## src/rtl/sum_collector_pkg.sv

```systemverilog
// ============================================================================
// sum_collector_pkg : shared widths and result type for the sum collector
// Rev 1.0
// ============================================================================
`default_nettype none

package sum_collector_pkg;
   localparam int WIDTH_DEFAULT = 9;
   localparam int DEPTH_DEFAULT = 4;
   localparam int DROP_CNT_W    = 8;
   localparam int CARRY_CNT_W   = 16;

   typedef logic [WIDTH_DEFAULT-1:0] sum_t;
endpackage

`default_nettype wire

```

## src/rtl/sum_fifo.sv

```systemverilog
// ============================================================================
// sum_fifo : power-of-two FIFO with registered level and head read
// Rev 1.0
// ============================================================================
`default_nettype none

module sum_fifo
   import sum_collector_pkg::*;
#(
   parameter int DEPTH = DEPTH_DEFAULT,
   parameter int WIDTH = WIDTH_DEFAULT
) (
   input  logic                     clk,
   input  logic                     rst_n,
   input  logic                     push_i,
   input  logic                     pop_i,
   input  logic [WIDTH-1:0]         wdata_i,
   output logic [WIDTH-1:0]         rdata_o,
   output logic [$clog2(DEPTH):0]   level_o,
   output logic                     full_o,
   output logic                     empty_o
);
   localparam int AW = $clog2(DEPTH);
   localparam int LW = AW + 1;

   logic [WIDTH-1:0] mem_q [DEPTH];
   logic [AW-1:0]    wr_ptr_q, rd_ptr_q;
   logic [LW-1:0]    level_q, level_d;

   always_comb begin
      level_d = level_q;
      if (push_i && !pop_i)
         level_d = level_q + LW'(1);
      else if (!push_i && pop_i)
         level_d = level_q - LW'(1);
   end

   // Storage is cleared on reset so the head reads 0 out of reset.
   always_ff @(posedge clk) begin
      if (!rst_n) begin
         for (int i = 0; i < DEPTH; i++)
            mem_q[i] <= '0;
         wr_ptr_q <= '0;
         rd_ptr_q <= '0;
         level_q  <= '0;
      end else begin
         if (push_i) begin
            mem_q[wr_ptr_q] <= wdata_i;
            wr_ptr_q        <= wr_ptr_q + AW'(1);
         end
         if (pop_i)
            rd_ptr_q <= rd_ptr_q + AW'(1);
         level_q <= level_d;
      end
   end

   assign rdata_o = mem_q[rd_ptr_q];
   assign level_o = level_q;
   assign full_o  = (level_q == LW'(DEPTH));
   assign empty_o = (level_q == '0);
endmodule

`default_nettype wire

```

## src/rtl/sum_collector.sv

```systemverilog
// ============================================================================
// sum_collector : buffers adder results, valid/ready out, drop/carry stats
// Rev 1.0
// ============================================================================
`default_nettype none

module sum_collector
   import sum_collector_pkg::*;
#(
   parameter int DEPTH = DEPTH_DEFAULT,
   parameter int WIDTH = WIDTH_DEFAULT
) (
   input  logic                     clk,
   input  logic                     rst_n,
   input  logic [WIDTH-1:0]         in_sum,
   input  logic                     in_valid,
   output logic [WIDTH-1:0]         out_data,
   output logic                     out_valid,
   input  logic                     out_ready,
   output logic [$clog2(DEPTH):0]   level,
   output logic                     overflow,
   output logic [DROP_CNT_W-1:0]    drop_cnt,
   output logic [CARRY_CNT_W-1:0]   carry_cnt,
   input  logic                     ovf_clr
);
   logic w_push, w_pop, w_drop, w_full, w_empty;
   logic                   overflow_q, overflow_d;
   logic [DROP_CNT_W-1:0]  drop_cnt_q, drop_cnt_d;
   logic [CARRY_CNT_W-1:0] carry_cnt_q, carry_cnt_d;

   // A pop on a full FIFO frees the slot this same push lands in.
   assign w_pop  = out_valid & out_ready;
   assign w_push = in_valid & (~w_full | w_pop);
   assign w_drop = in_valid & ~w_push;

   sum_fifo #(.DEPTH(DEPTH), .WIDTH(WIDTH)) u_fifo (
      .clk     (clk),
      .rst_n   (rst_n),
      .push_i  (w_push),
      .pop_i   (w_pop),
      .wdata_i (in_sum),
      .rdata_o (out_data),
      .level_o (level),
      .full_o  (w_full),
      .empty_o (w_empty)
   );

   assign out_valid = ~w_empty;

   always_comb begin
      overflow_d  = overflow_q;
      drop_cnt_d  = drop_cnt_q;
      carry_cnt_d = carry_cnt_q;
      if (ovf_clr) begin
         overflow_d = w_drop;
         drop_cnt_d = w_drop ? DROP_CNT_W'(1) : '0;
      end else if (w_drop) begin
         overflow_d = 1'b1;
         if (drop_cnt_q != '1)
            drop_cnt_d = drop_cnt_q + DROP_CNT_W'(1);
      end
      if (w_push && in_sum[WIDTH-1])
         carry_cnt_d = carry_cnt_q + CARRY_CNT_W'(1);
   end

   always_ff @(posedge clk) begin
      if (!rst_n) begin
         overflow_q  <= 1'b0;
         drop_cnt_q  <= '0;
         carry_cnt_q <= '0;
      end else begin
         overflow_q  <= overflow_d;
         drop_cnt_q  <= drop_cnt_d;
         carry_cnt_q <= carry_cnt_d;
      end
   end

   assign overflow  = overflow_q;
   assign drop_cnt  = drop_cnt_q;
   assign carry_cnt = carry_cnt_q;
endmodule

`default_nettype wire

```

## config.mk

```make
export PLATFORM = asap7
export DESIGN_NAME = sum_collector
export DESIGN_NICKNAME = d
export VERILOG_FILES = /design/src/rtl/sum_collector_pkg.sv /design/src/rtl/sum_fifo.sv /design/src/rtl/sum_collector.sv
export SDC_FILE = /design/constraint.sdc
export NUM_CORES = 1
export LEC_CHECK = 0
export ABC_AREA = 0
export BUFFER_PORTS_ARGS = -buffer_cell BUFx4_ASAP7_75t_R
export CORE_ASPECT_RATIO = 1.25
export CORE_MARGIN = 0.75
export CORE_UTILIZATION = 63
export CORNER = TC
export DETAILED_ROUTE_END_ITERATION = 10
export HOLD_SLACK_MARGIN = 8.0
export PLACE_DENSITY = 0.84
export RECOVER_POWER = 50
export SYNTH_ARGS = -nofsm -noshare
export SYNTH_HDL_FRONTEND = slang
export SYNTH_SLANG_ARGS = --single-unit
```

## constraint.sdc

```tcl
# times in ps, capacitances in fF
create_clock -name clk -period 670 [get_ports clk]
set_clock_uncertainty 10 [all_clocks]
set_input_delay 67 -clock clk [delete_from_list [all_inputs] [get_ports clk]]
set_output_delay 67 -clock clk [all_outputs]
set_load 2 [all_outputs]
```

Word level (Yosys, flattened, before mapping)
Memory sizes are Yosys's and may differ from the RTL's. A register that Yosys moved wholly into a read port is not among the register bits.
Index checks and enable logic that the tools add are counted.
{"block": "word_totals", "register_bits": 32, "ramBits": 36, "input_bits": 14, "elab_cells": 50, "mem_count": 1}
{"name": "u_fifo.mem_q", "depth": 4, "word_bits": 9, "rd": 1, "rd_clocked_by_memory_dff": 1, "write_ports": 4, "line": "sum_fifo.sv:26", "text": "logic [WIDTH-1:0] mem_q [DEPTH];"}
{"block": "op_classes", "addsub": 6, "n_eq_ne": 2, "mux": 17, "n_bitwise": 7, "n_reduce_logical": 11}
{"cell": "$mux 8", "count": 3}
{"cell": "$add 16x1->16 const B", "count": 1}
{"cell": "$mux 9", "count": 1}
{"cell": "$reduce_or 9->1", "count": 1}
{"cell": "$add 8x1->8 const B", "count": 1}
{"cell": "$mux 1", "count": 8}
{"cell": "$ne 8x8->1 const B", "count": 1}
{"cell": "$mux 2", "count": 3}
{"cell": "$mux 3", "count": 2}
{"cell": "$reduce_bool 2->1", "count": 3}
{"cell": "$add 2x1->2 const B", "count": 2}
{"cell": "$add 3x1->3 const B", "count": 1}
{"cell": "$and 1x1->1", "count": 3}
{"cell": "$eq 3x3->1 const B", "count": 1}
{"cell": "$logic_and 1x1->1", "count": 3}
{"cell": "$logic_not 3->1", "count": 1}
{"cell": "$not 1->1", "count": 3}
{"cell": "$sub 3x1->3 const B", "count": 1}
{"cell": "$logic_not 1->1", "count": 2}
{"cell": "$reduce_and 2->1", "count": 1}
{"cell": "$or 1x1->1", "count": 1}

Logic depth before layout (Yosys ltp)
Gate-level depths: netlist (run 1).
{"block": "logic_depth", "word_depth": 10, "mapped_depth": 6, "ltp_nobuf": 4}

By module
Synthesis (run 1) repeated with hierarchy kept, for this count alone.
{"block": "unflattened", "hier_cells": 394, "hier_area_um2": 49.820}
{"module": "sum_fifo", "n_inst": 1, "cells_each": 234, "area_per_inst_um2": 30.764, "seq_area_each_um2": 13.122}
{"module": "sum_collector", "n_inst": 1, "cells_each": 160, "area_per_inst_um2": 19.056, "seq_area_each_um2": 7.290}

Least setup slack after synthesis (run 1)
OpenSTA, ideal clock, no wires.
{"block": "synth_timing", "path_kind": "register to output", "from": "reg (tool-made name)", "to": "out out_data[6]", "arrival_time_ps": 197.5, "required_ps": 593.0, "path_slack_ps": 395.5, "path_stages_with_launch": 6, "n_path_buf": 2, "cell_sequence": "DFFHQNx1 > BUFx2 > BUFx2 > NAND2x1 > OA211x2 > AO21x1"}
{"item": "end, declared", "line": "sum_collector.sv:17", "text": "output logic [WIDTH-1:0] out_data,"}

==> results of run 1 <==
==> per-layer routing <==
| layer | share of wire (%) | global-route usage (%) |
|---|---|---|
| M5 | 2.5 | 3.30 |
| M4 | 7.9 | 3.21 |
| M3 | 51 | 22.6 |
| M7 | 0 | 0 |
| M2 | 38 | 22.8 |
| M6 | 0 | 0 |
==> cell usage in the layout, fill, tap and decap left out <==
cell,instances
OR3x1,17
OR2x2,5
AND5x1,8
DFFHQNx1,70
OA211x2,44
AO221x2,1
OA31x2,5
NOR3x1,2
AND4x1,20
NOR2x1,17
AOI21x1,2
OR4x1,11
AND3x1,12
OAI21x1,6
AND2x2,19
NAND2x2,1
NAND2x1,19
INVx1,74
BUFx4f,2
BUFx4,51
BUFx2,9
BUFx24,1
AO21x1,60
AO31x2,5
XOR2x2,1
BUFx3,1
BUFx10,3
OA21x2,13
XNOR2x2,2
OR5x1,5
==> stage by stage <==
stage / setup WS [ps] / util [%] / power [W] / std cells / hold WS, ps
after global routing: 269 / 72.6 / 0.000265 / 562 / 12.3
after CTS: 286 / 72.7 / 0.000260 / 562 / 16.9
after detailed placement: 361 / 70.4 / 0.000169 / 547 / 46.5
final: 285 / 72.6 / 0.000260 / 562 / 18.1
after floorplan: 395 / - / 0.000162 / 450 / 44.1
after global placement: 361 / 70.4 / 0.000169 / 547 / 46.3
==> registers in the layout (all words and copies together) (netlist names), named ones only <==
name and count:
u_fifo.level_o 3, u_fifo.wr_ptr_q 2, drop_cnt 8, carry_cnt 16, u_fifo.mem_q 36, overflow 1
u_fifo.rd_ptr_q 2
==> final cells by class <==
class | instances | area share (%)
multi-input combinational | 275 | 46.2
sequential | 70 | 33.2
inverter | 74 | 5.26
tap | 76 | 3.60
timing repair buffer | 52 | 8.60
clock buffer | 15 | 3.15
==> cells by family after synthesis <==
group,count (synthesis),share of synthesized area (%)
AO/OA/AOI/OAI,136,27.6
XOR/XNOR,3,0.883
buffers and inverters,105,10.3
flip-flops,70,37.5
AND/OR/NAND/NOR,136,23.7
==> how the worst max path moves through the flow <==
stage / start / endpoint / slack, ps / cells past startpoint
after floorplan: flop / out_data[6] / 395 / 5
after global placement: flop / out_data[8] / 361 / 4
after detailed placement: out_ready / carry_cnt[11] / 361 / 5
after CTS: flop / out_data[8] / 286 / 4
after global routing: flop / out_data[8] / 269 / 4
final: flop / out_data[8] / 285 / 4
==> report_power, final <==
group / leakage (nW) / internal, W / switching [W]
logic: 42.8 / 0.0000150 / 0.0000173
registers: 15.4 / 0.000128 / 0.00000345
clock network: 2.52 / 0.0000522 / 0.0000436
total: 60.8 / 0.000195 / 0.0000643
==> results.yml, run 1 <==
outcome:
  status: "finished clean"
timing:
  post-route-min-period_ps: 385
  report.final.slew_viol_count: 0
  worstMarginPinSlew_ps: 142
  hold_viol: 0
  relSlewSlack_pct: 55.7
  fin_tns_setup_ps: 0
  grt_setup_unrepaired: "no"
  finalCritPeriodShare_pct: 57.4
  fmax_ghz: 2.60
  setup_viol: 0
synthesis:
  syn_nets: 464
  synthFlopType: "DFFHQNx1"
  synthCells: 450
  yosysSeqAreaShare_pct: 37.5
  avgSynthCellArea_um2: 0.121
  synth_cell_types: 27
  netlist_top_cells_count: "INVx1 (73), DFFHQNx1 (70), AO21x1 (60), OA211x2 (44), BUFx2 (25)"
  synth_area_leader_cell: "DFFHQNx1"
  ys_async_sr_fraction_pct: 0
  yosysTopAreaCellShare_pct: 37.5
  synth_area_um2: 54.5
  yosysMostFrequentCell: "INVx1"
  synthTopCellsByArea: "DFFHQNx1 (37%), AO21x1 (9.6%), OA211x2 (9.4%)"
  yosys_warnings: 1
  ys_ff_latch: 70
die:
  io_pins: 52
  fp.dieH_um: 11.9
  dieArea_um2: 117
  core_um2: 84.8
  initial_utilization_pct: 64.3
  num_rows: 38
  die_w_um: 9.82
power:
  p_per_area_nw_per_um2: 4220
  irDropWorstVdd_mv: 1.69
  leakagePower_nw: 60.8
place:
  dpl-instance-area_um2: 59.6
  hpwl_um: 685
  gp_congestion: 0.542
  numPortBuffers: 51
clocking:
  ctsHoldBuffers: 0
  cts.repair.resized: 0
  clk_pin_slew_worst_paths_ps: 35
  cts_buffer_depth: 2
  numCtsBuffers: 9
  cts_setup_buffers: 0
  clock_latency_ps: 66
  clock-root-buffer: "BUFx2"
  clock_sinks: 70
  cts_tree: "done"
  htreeDepth: 3
worst_hold_path:
  worstHoldStart: "in_sum[0]"
  hold_class: "input pin to flop"
  min_to: "u_fifo.mem_q[0][0]"
  hold_depth: 2
worst_setup_path:
  crit_family: "flip-flops"
  cp_max_fo: 10
  cp_num_buf_inv: 2
  r2r_slack_ps: 363
  crit_chain: "INVx1 -> OA211x2 -> AO21x1 -> BUFx4"
  end_kind: "primary output"
  crit_slowest_cell: "DFFHQNx1"
  worst-r2r-cell-count: 4
  arrival_ps: 308
  start_kind: "flop"
  reg2reg_from: "u_fifo.level_o[2]"
  crit_type: "flop to primary output"
  rr_endpoint: "carry_cnt[11]"
  cp_slowest_stage_delay_ps: 90
  cp.required_ps: 593
routing:
  m2_length_um: 377
  wl_m4_um: 78
  drt_iter0_drc: 91
  vias_per_cell: 7.24
  drt-pass1-iter-count: 4
  drt-total-wl_um: 990
  vias: 4070
  wl_m3_um: 508
  wl_per_cell_um: 1.76
  ant_nets: 0
  remaining_drc_errors: 0
grt:
  grt_pass1_vias: 3735
  grt_max_degree: 82
  track_usage_pct: 10.7
  grt.overflow.total: 0
  grt_pass1_wl_um: 1640
final_layout:
  nets: 496
  seq_area_um2: 20.4
  n_fill_cell: 472
  num_antenna_cells: 0
  multi_input_area_um2: 28.5
  stdcell_area_um2: 61.6
  synthToLayoutAreaGrowth_pct: 13.0
  drive_gt1_share_pct: 33.5
flow_run:
  max_cap_violations: 0
No activity file was read; power rests on OpenSTA's default activity.
==> run 2: changes to the inputs <==
--- a/config.mk
+++ b/config.mk
@@ -5,15 +5,15 @@
 export SDC_FILE = /design/constraint.sdc
 export NUM_CORES = 1
 export LEC_CHECK = 0
-export ABC_AREA = 0
+export ABC_AREA = 1
 export BUFFER_PORTS_ARGS = -buffer_cell BUFx4_ASAP7_75t_R
 export CORE_ASPECT_RATIO = 1.25
 export CORE_MARGIN = 0.75
-export CORE_UTILIZATION = 63
+export CORE_UTILIZATION = 53
 export CORNER = TC
 export DETAILED_ROUTE_END_ITERATION = 10
 export HOLD_SLACK_MARGIN = 8.0
-export PLACE_DENSITY = 0.84
+export PLACE_DENSITY = 0.75
 export RECOVER_POWER = 50
 export SYNTH_ARGS = -nofsm -noshare
 export SYNTH_HDL_FRONTEND = slang
==> constraint.sdc (replaced) <==
# times in ps, capacitances in fF
create_clock -name clk -period 350 [get_ports clk]
set_clock_uncertainty 10 [all_clocks]
set_input_delay 35 -clock clk [delete_from_list [all_inputs] [get_ports clk]]
set_output_delay 35 -clock clk [all_outputs]
set_load 2 [all_outputs]
==> results.yml, run 2 <==
outcome:
  status: "finished clean"
place:
  gp_congestion: 0.536
  numPortBuffers: 51
  hpwl_um: 699
  dpl-instance-area_um2: 61.7
synthesis:
  ys_async_sr_fraction_pct: 0
  yosys_warnings: 1
  yosysMostFrequentCell: "INVx1"
  yosysSeqAreaShare_pct: 37.0
  avgSynthCellArea_um2: 0.116
  synth_cell_types: 26
  yosysTopAreaCellShare_pct: 37.0
  synth_area_leader_cell: "DFFHQNx1"
  ys_ff_latch: 70
  synthTopCellsByArea: "DFFHQNx1 (37%), AO21x1 (10%), NOR2x1 (10%)"
  synth_area_um2: 55.2
  synthFlopType: "DFFHQNx1"
  netlist_top_cells_count: "INVx1 (92), DFFHQNx1 (70), AO21x1 (66), NOR2x1 (66), NAND2x1 (52)"
  syn_nets: 488
  synthCells: 474
timing:
  report.final.slew_viol_count: 0
  finalCritPeriodShare_pct: 92.0
  post-route-min-period_ps: 322
  setup_viol: 0
  fin_tns_setup_ps: 0
  fmax_ghz: 3.11
  relSlewSlack_pct: 61.0
  worstMarginPinSlew_ps: 125
  whs_ps: 15.1
  hold_viol: 0
  grt_setup_unrepaired: "no"
flow_run:
  max_cap_violations: 0
final_layout:
  seq_area_um2: 20.4
  final_cell_mix: "INVx1 (93), DFFHQNx1 (70), NOR2x1 (67)"
  num_antenna_cells: 0
  final_common_cell: "INVx1"
  finish.utilization_pct: 62.3
  synthToLayoutAreaGrowth_pct: 16.1
  drive_gt1_share_pct: 20.6
  stdcell_area_um2: 64.1
  nets: 549
  multi_input_area_um2: 28.8
  regMostFlops: "u_fifo.mem_q"
  n_fill_cell: 564
  largest_register_ffs: 36
grt:
  grt_pass1_vias: 3776
  grt_max_degree: 19
  track_usage_pct: 9.24
  grt_pass1_wl_um: 1620
  grt.overflow.total: 0
worst_setup_path:
  start_kind: "flop"
  cp.required_ps: 305
  cp_max_fo: 18
  end_kind: "primary output"
  crit_type: "flop to primary output"
  arrival_ps: 277
routing:
  vias_per_cell: 6.00
  vias: 3742
  drt_iter0_drc: 48
  remaining_drc_errors: 0
  wl_per_cell_um: 1.53
  drt-total-wl_um: 956
  drt-pass1-iter-count: 4
  ant_nets: 0
clocking:
  cts_tree: "done"
  clock_sinks: 70
  cts_buffer_depth: 2
  htreeDepth: 3
  clock-root-buffer: "BUFx4"
  clk_pin_slew_worst_paths_ps: 23
  clock_latency_ps: 63
  cts_setup_buffers: 0
  numCtsBuffers: 9
die:
  num_rows: 42
  core_um2: 103
  dieArea_um2: 137
  fp.dieH_um: 12.9
  die_w_um: 10.6
  io_pins: 52
  initial_utilization_pct: 53.7
power:
  irDropWorstVdd_mv: 3.42
  leakagePower_nw: 58.1
  p_per_area_nw_per_um2: 8770
worst_hold_path:
  hold_class: "input pin to flop"
[run 2: changes by cell type in the layout (fill, tap and decap cells not counted), moves of 9 or more]
| cell | before | now |
|---|---|---|
| NOR2x1 | 17 | 67 |
| OA211x2 | 44 | 0 |
| NAND2x1 | 19 | 53 |
| OAI21x1 | 6 | 34 |
| AOI21x1 | 2 | 26 |
| AND4x1 | 20 | 1 |
| INVx1 | 74 | 93 |
| AND2x2 | 19 | 6 |
| OR4x1 | 11 | 0 |
| OR3x1 | 17 | 7 |
| BUFx4 | 51 | 60 |
[run 2: final timing paths]
check / slack, ps / depth (start not counted) / endpoint / from
min reg2reg: 43 / 1 / drop_cnt[4] / drop_cnt[4]
max: 28 / 5 / out_data[8] / flop
max reg2reg: 43 / 6 / carry_cnt[4] / u_fifo.level_o[0]
min: 15 / 4 / u_fifo.level_o[1] / in_valid
[run 2: cell type report]
type,instances,share of cell area (%)
clock buffers,15,2.66
clock inverters,1,0.159
inverters,96,6.66
multi-input cells,292,44.9
flip-flops and latches,70,31.8
well taps,84,3.82
repair buffers,66,9.92
[run 2: worst max-delay path, stage by stage (launching register included)]
cell      delay, ps
DFFHQNx1         57
INVx1            50
AO21x1           39
AO21x1           24
NAND2x1          13
BUFx4            27
[run 2: layer usage]
| metal | GRT usage [%] | vias up | routed length, um | share of wire [%] |
|---|---|---|---|---|
| M5 | 3.00 | 0 | 27 | 2.8 |
| M1 | - | 1591 | - | - |
| M7 | 0 | - | 0 | 0 |
| M4 | 3.10 | 39 | 58 | 6.1 |
| M6 | 0 | 0 | 0 | 0 |
| M2 | 18.9 | 1992 | 364 | 38 |
| M3 | 19.8 | 120 | 505 | 53 |
[run 2: power breakdown]
| group | internal, W | leakage (nW) | switching, W |
|---|---|---|---|
| clock network | 0.0000876 | 2.23 | 0.0000841 |
| registers | 0.000251 | 15.4 | 0.00000887 |
| logic | 0.0000605 | 40.4 | 0.0000706 |
[run 2: what timing repair did]
action                                 4_1_cts  5_1_grt
endpoints found under the hold margin       23        0
hold buffers                                11        0
resized for setup                            0        0
[run 2: cells by family after synthesis]
group	after synthesis	synth area share [%]
buffers and inverters	112	10.5
DFF	70	37.0
AOI/OAI and AO/OA	133	24.4
and+or+nand+nor	153	26.3
xor gates and xnor gates	6	1.74
[run 2: per-stage QoR]
stage               setup slack [ps]  std cells  power [W]
floorplan                       66.5        474   0.000367
global route                    15.8        624   0.000580
detailed placement              51.9        597   0.000401
global placement                58.5        597   0.000399
finish                          28.0        624   0.000562
CTS                             27.1        624   0.000566
==> run 3: changes to the inputs <==
--- a/config.mk
+++ b/config.mk
@@ -5,7 +5,6 @@
 export SDC_FILE = /design/constraint.sdc
 export NUM_CORES = 1
 export LEC_CHECK = 0
-export ABC_AREA = 1
 export BUFFER_PORTS_ARGS = -buffer_cell BUFx4_ASAP7_75t_R
 export CORE_ASPECT_RATIO = 1.25
 export CORE_MARGIN = 0.75
==> results.yml, run 3 (synthesis results as in run 1) <==
power:
  power_switching_w: 0.000130
  p_total_w: 0.000525
  leakagePower_nw: 62.6
  p_int_w: 0.000395
  p_per_area_nw_per_um2: 8280
  p_sw_share_pct: 24.7
  pwr-share-clk_pct: 39.4
  irDropWorstVdd_mv: 3.92
  combPwrFrac_pct: 12.6
  seqPwrFrac_pct: 48.0
outcome:
  status: "finished clean"
timing:
  finalCritPeriodShare_pct: 95.2
  setup_viol: 0
  report.final.slew_viol_count: 0
  worstMarginPinSlew_ps: 153
  post-route-min-period_ps: 333
  relSlewSlack_pct: 52.2
  fin_tns_setup_ps: 0
  hold_viol: 0
  grt_setup_unrepaired: "no"
  fmax_ghz: 3.00
clocking:
  cts.repair.resized: 0
  numCtsBuffers: 9
  cts_setup_buffers: 0
  cts_tree: "done"
  clock_sinks: 70
  ctsHoldBuffers: 10
  htreeDepth: 3
  clock-root-buffer: "BUFx4"
  cts_buffer_depth: 2
  clock_latency_ps: 63
  clk_pin_slew_worst_paths_ps: 24
final_layout:
  regMostFlops: "u_fifo.mem_q"
  largest_register_ffs: 36
  nets: 514
  num_antenna_cells: 0
  finish.utilization_pct: 63.5
  drive_gt1_share_pct: 36.0
  final_common_cell: "INVx1"
  final_cell_mix: "INVx1 (74), DFFHQNx1 (70), AO21x1 (60), BUFx4 (60), OA211x2 (44)"
  synthToLayoutAreaGrowth_pct: 16.4
worst_setup_path:
  cp_max_fo: 36
  crit_family: "buffers and inverters"
  r2r_slack_ps: 40
  cp_num_buf_inv: 2
  rr_endpoint: "carry_cnt[11]"
  cp.required_ps: 305
  arrival_ps: 288
  end_kind: "primary output"
  crit_slowest_cell: "BUFx3"
  cp_slowest_stage_delay_ps: 58
  start_kind: "flop"
  crit_chain: "BUFx3 -> NAND2x1 -> OA211x2 -> AO21x1 -> BUFx4"
  reg2reg_from: "u_fifo.level_o[2]"
  crit_type: "flop to primary output"
  worst-r2r-cell-count: 4
routing:
  vias_per_cell: 7.11
  wl_per_cell_um: 1.82
  m2_length_um: 393
  ant_nets: 0
  drt-pass1-iter-count: 4
  wl_m3_um: 572
  wl_m4_um: 76
  highest_layer: "M5"
  vias: 4173
  drt-total-wl_um: 1070
  remaining_drc_errors: 0
  drt_iter0_drc: 118
grt:
  grt_pass1_vias: 3948
  track_usage_pct: 9.81
  grt_max_degree: 82
  grt.overflow.total: 0
  grt_pass1_wl_um: 1740
die:
  initial_utilization_pct: 54.6
  core_um2: 99.8
  num_rows: 41
  dieArea_um2: 136
  fp.dieH_um: 12.8
  die_w_um: 10.6
  io_pins: 52
flow_run:
  max_cap_violations: 0
worst_hold_path:
  hold_class: "input pin to flop"
  min_to: "u_fifo.mem_q[2][3]"
  worstHoldStart: "in_sum[3]"
  hold_depth: 3
place:
  numPortBuffers: 51
  gp_congestion: 0.546
  hpwl_um: 722
## run 3: cell types whose count changed in the layout (fill, tap and decap cells not counted), sizes merged, moves of 19 or more
cell,before,now
NOR2,68,17
OA211,0,44
NAND2,57,20
OAI21,34,6
AOI21,26,2
INV,97,76
AND4,1,20
## run 3: power by group through the flow
stage	logic, W	clock network, W	registers (W)
5_1_grt	0.0000696	0.000215	0.000252
3_5_place_dp	0.0000631	0	0.000262
4_1_cts	0.0000652	0.000208	0.000252
6_report	0.0000663	0.000207	0.000252
3_3_place_gp	0.0000626	0	0.000262
2_1_floorplan	0.0000513	0	0.000259
## run 3: area by class of cell
class | count | area (um2)
Fill cell | 556 | 36.4
Multi-Input combinational cell | 275 | 28.5
Sequential cell | 70 | 20.4
Timing Repair Buffer | 70 | 6.62
Inverter | 74 | 3.24
Tap cell | 82 | 2.39
Clock buffer | 14 | 2.08
Clock inverter | 2 | 0.175
## run 3: per-layer routing
metal  vias to the layer above  GRT usage, %
M3                         204          21.2
M6                           0             0
M7                           -             0
M5                           0          3.39
M1                        1672             -
M4                          41          2.50
M2                        2256          20.5
## run 3: metrics by stage
stage          instances  area [um2]  setup WS, ps  hold slack, ps
6_report             587        63.4          17.0            10.7
5_1_grt              587        63.4          7.60            9.45
4_1_cts              580        62.9          18.4            8.51
3_5_place_dp         554        59.9          61.4            47.5
3_3_place_gp         554        59.9          64.4            45.8
2_1_floorplan        450        54.5          84.2            33.2
## run 3: worst max-delay path by stage
stage                                 start                  to  slack [ps]  cells after the start
after floorplan                 drop_cnt[4]         drop_cnt[0]          84                      4
after global placement    u_fifo.level_o[0]  u_fifo.mem_q[0][2]          64                      4
after detailed placement  u_fifo.level_o[0]  u_fifo.mem_q[0][1]          61                      4
after CTS                              flop         out_data[5]          18                      5
after global routing                   flop         out_data[8]           8                      5
final                                  flop         out_data[4]          17                      5
## run 3: worst min-delay path: cells and delay by family
kind / cells / cell delay [ps]
buffers and inverters: 2 / 42
AOI/OAI and AO/OA: 1 / 22
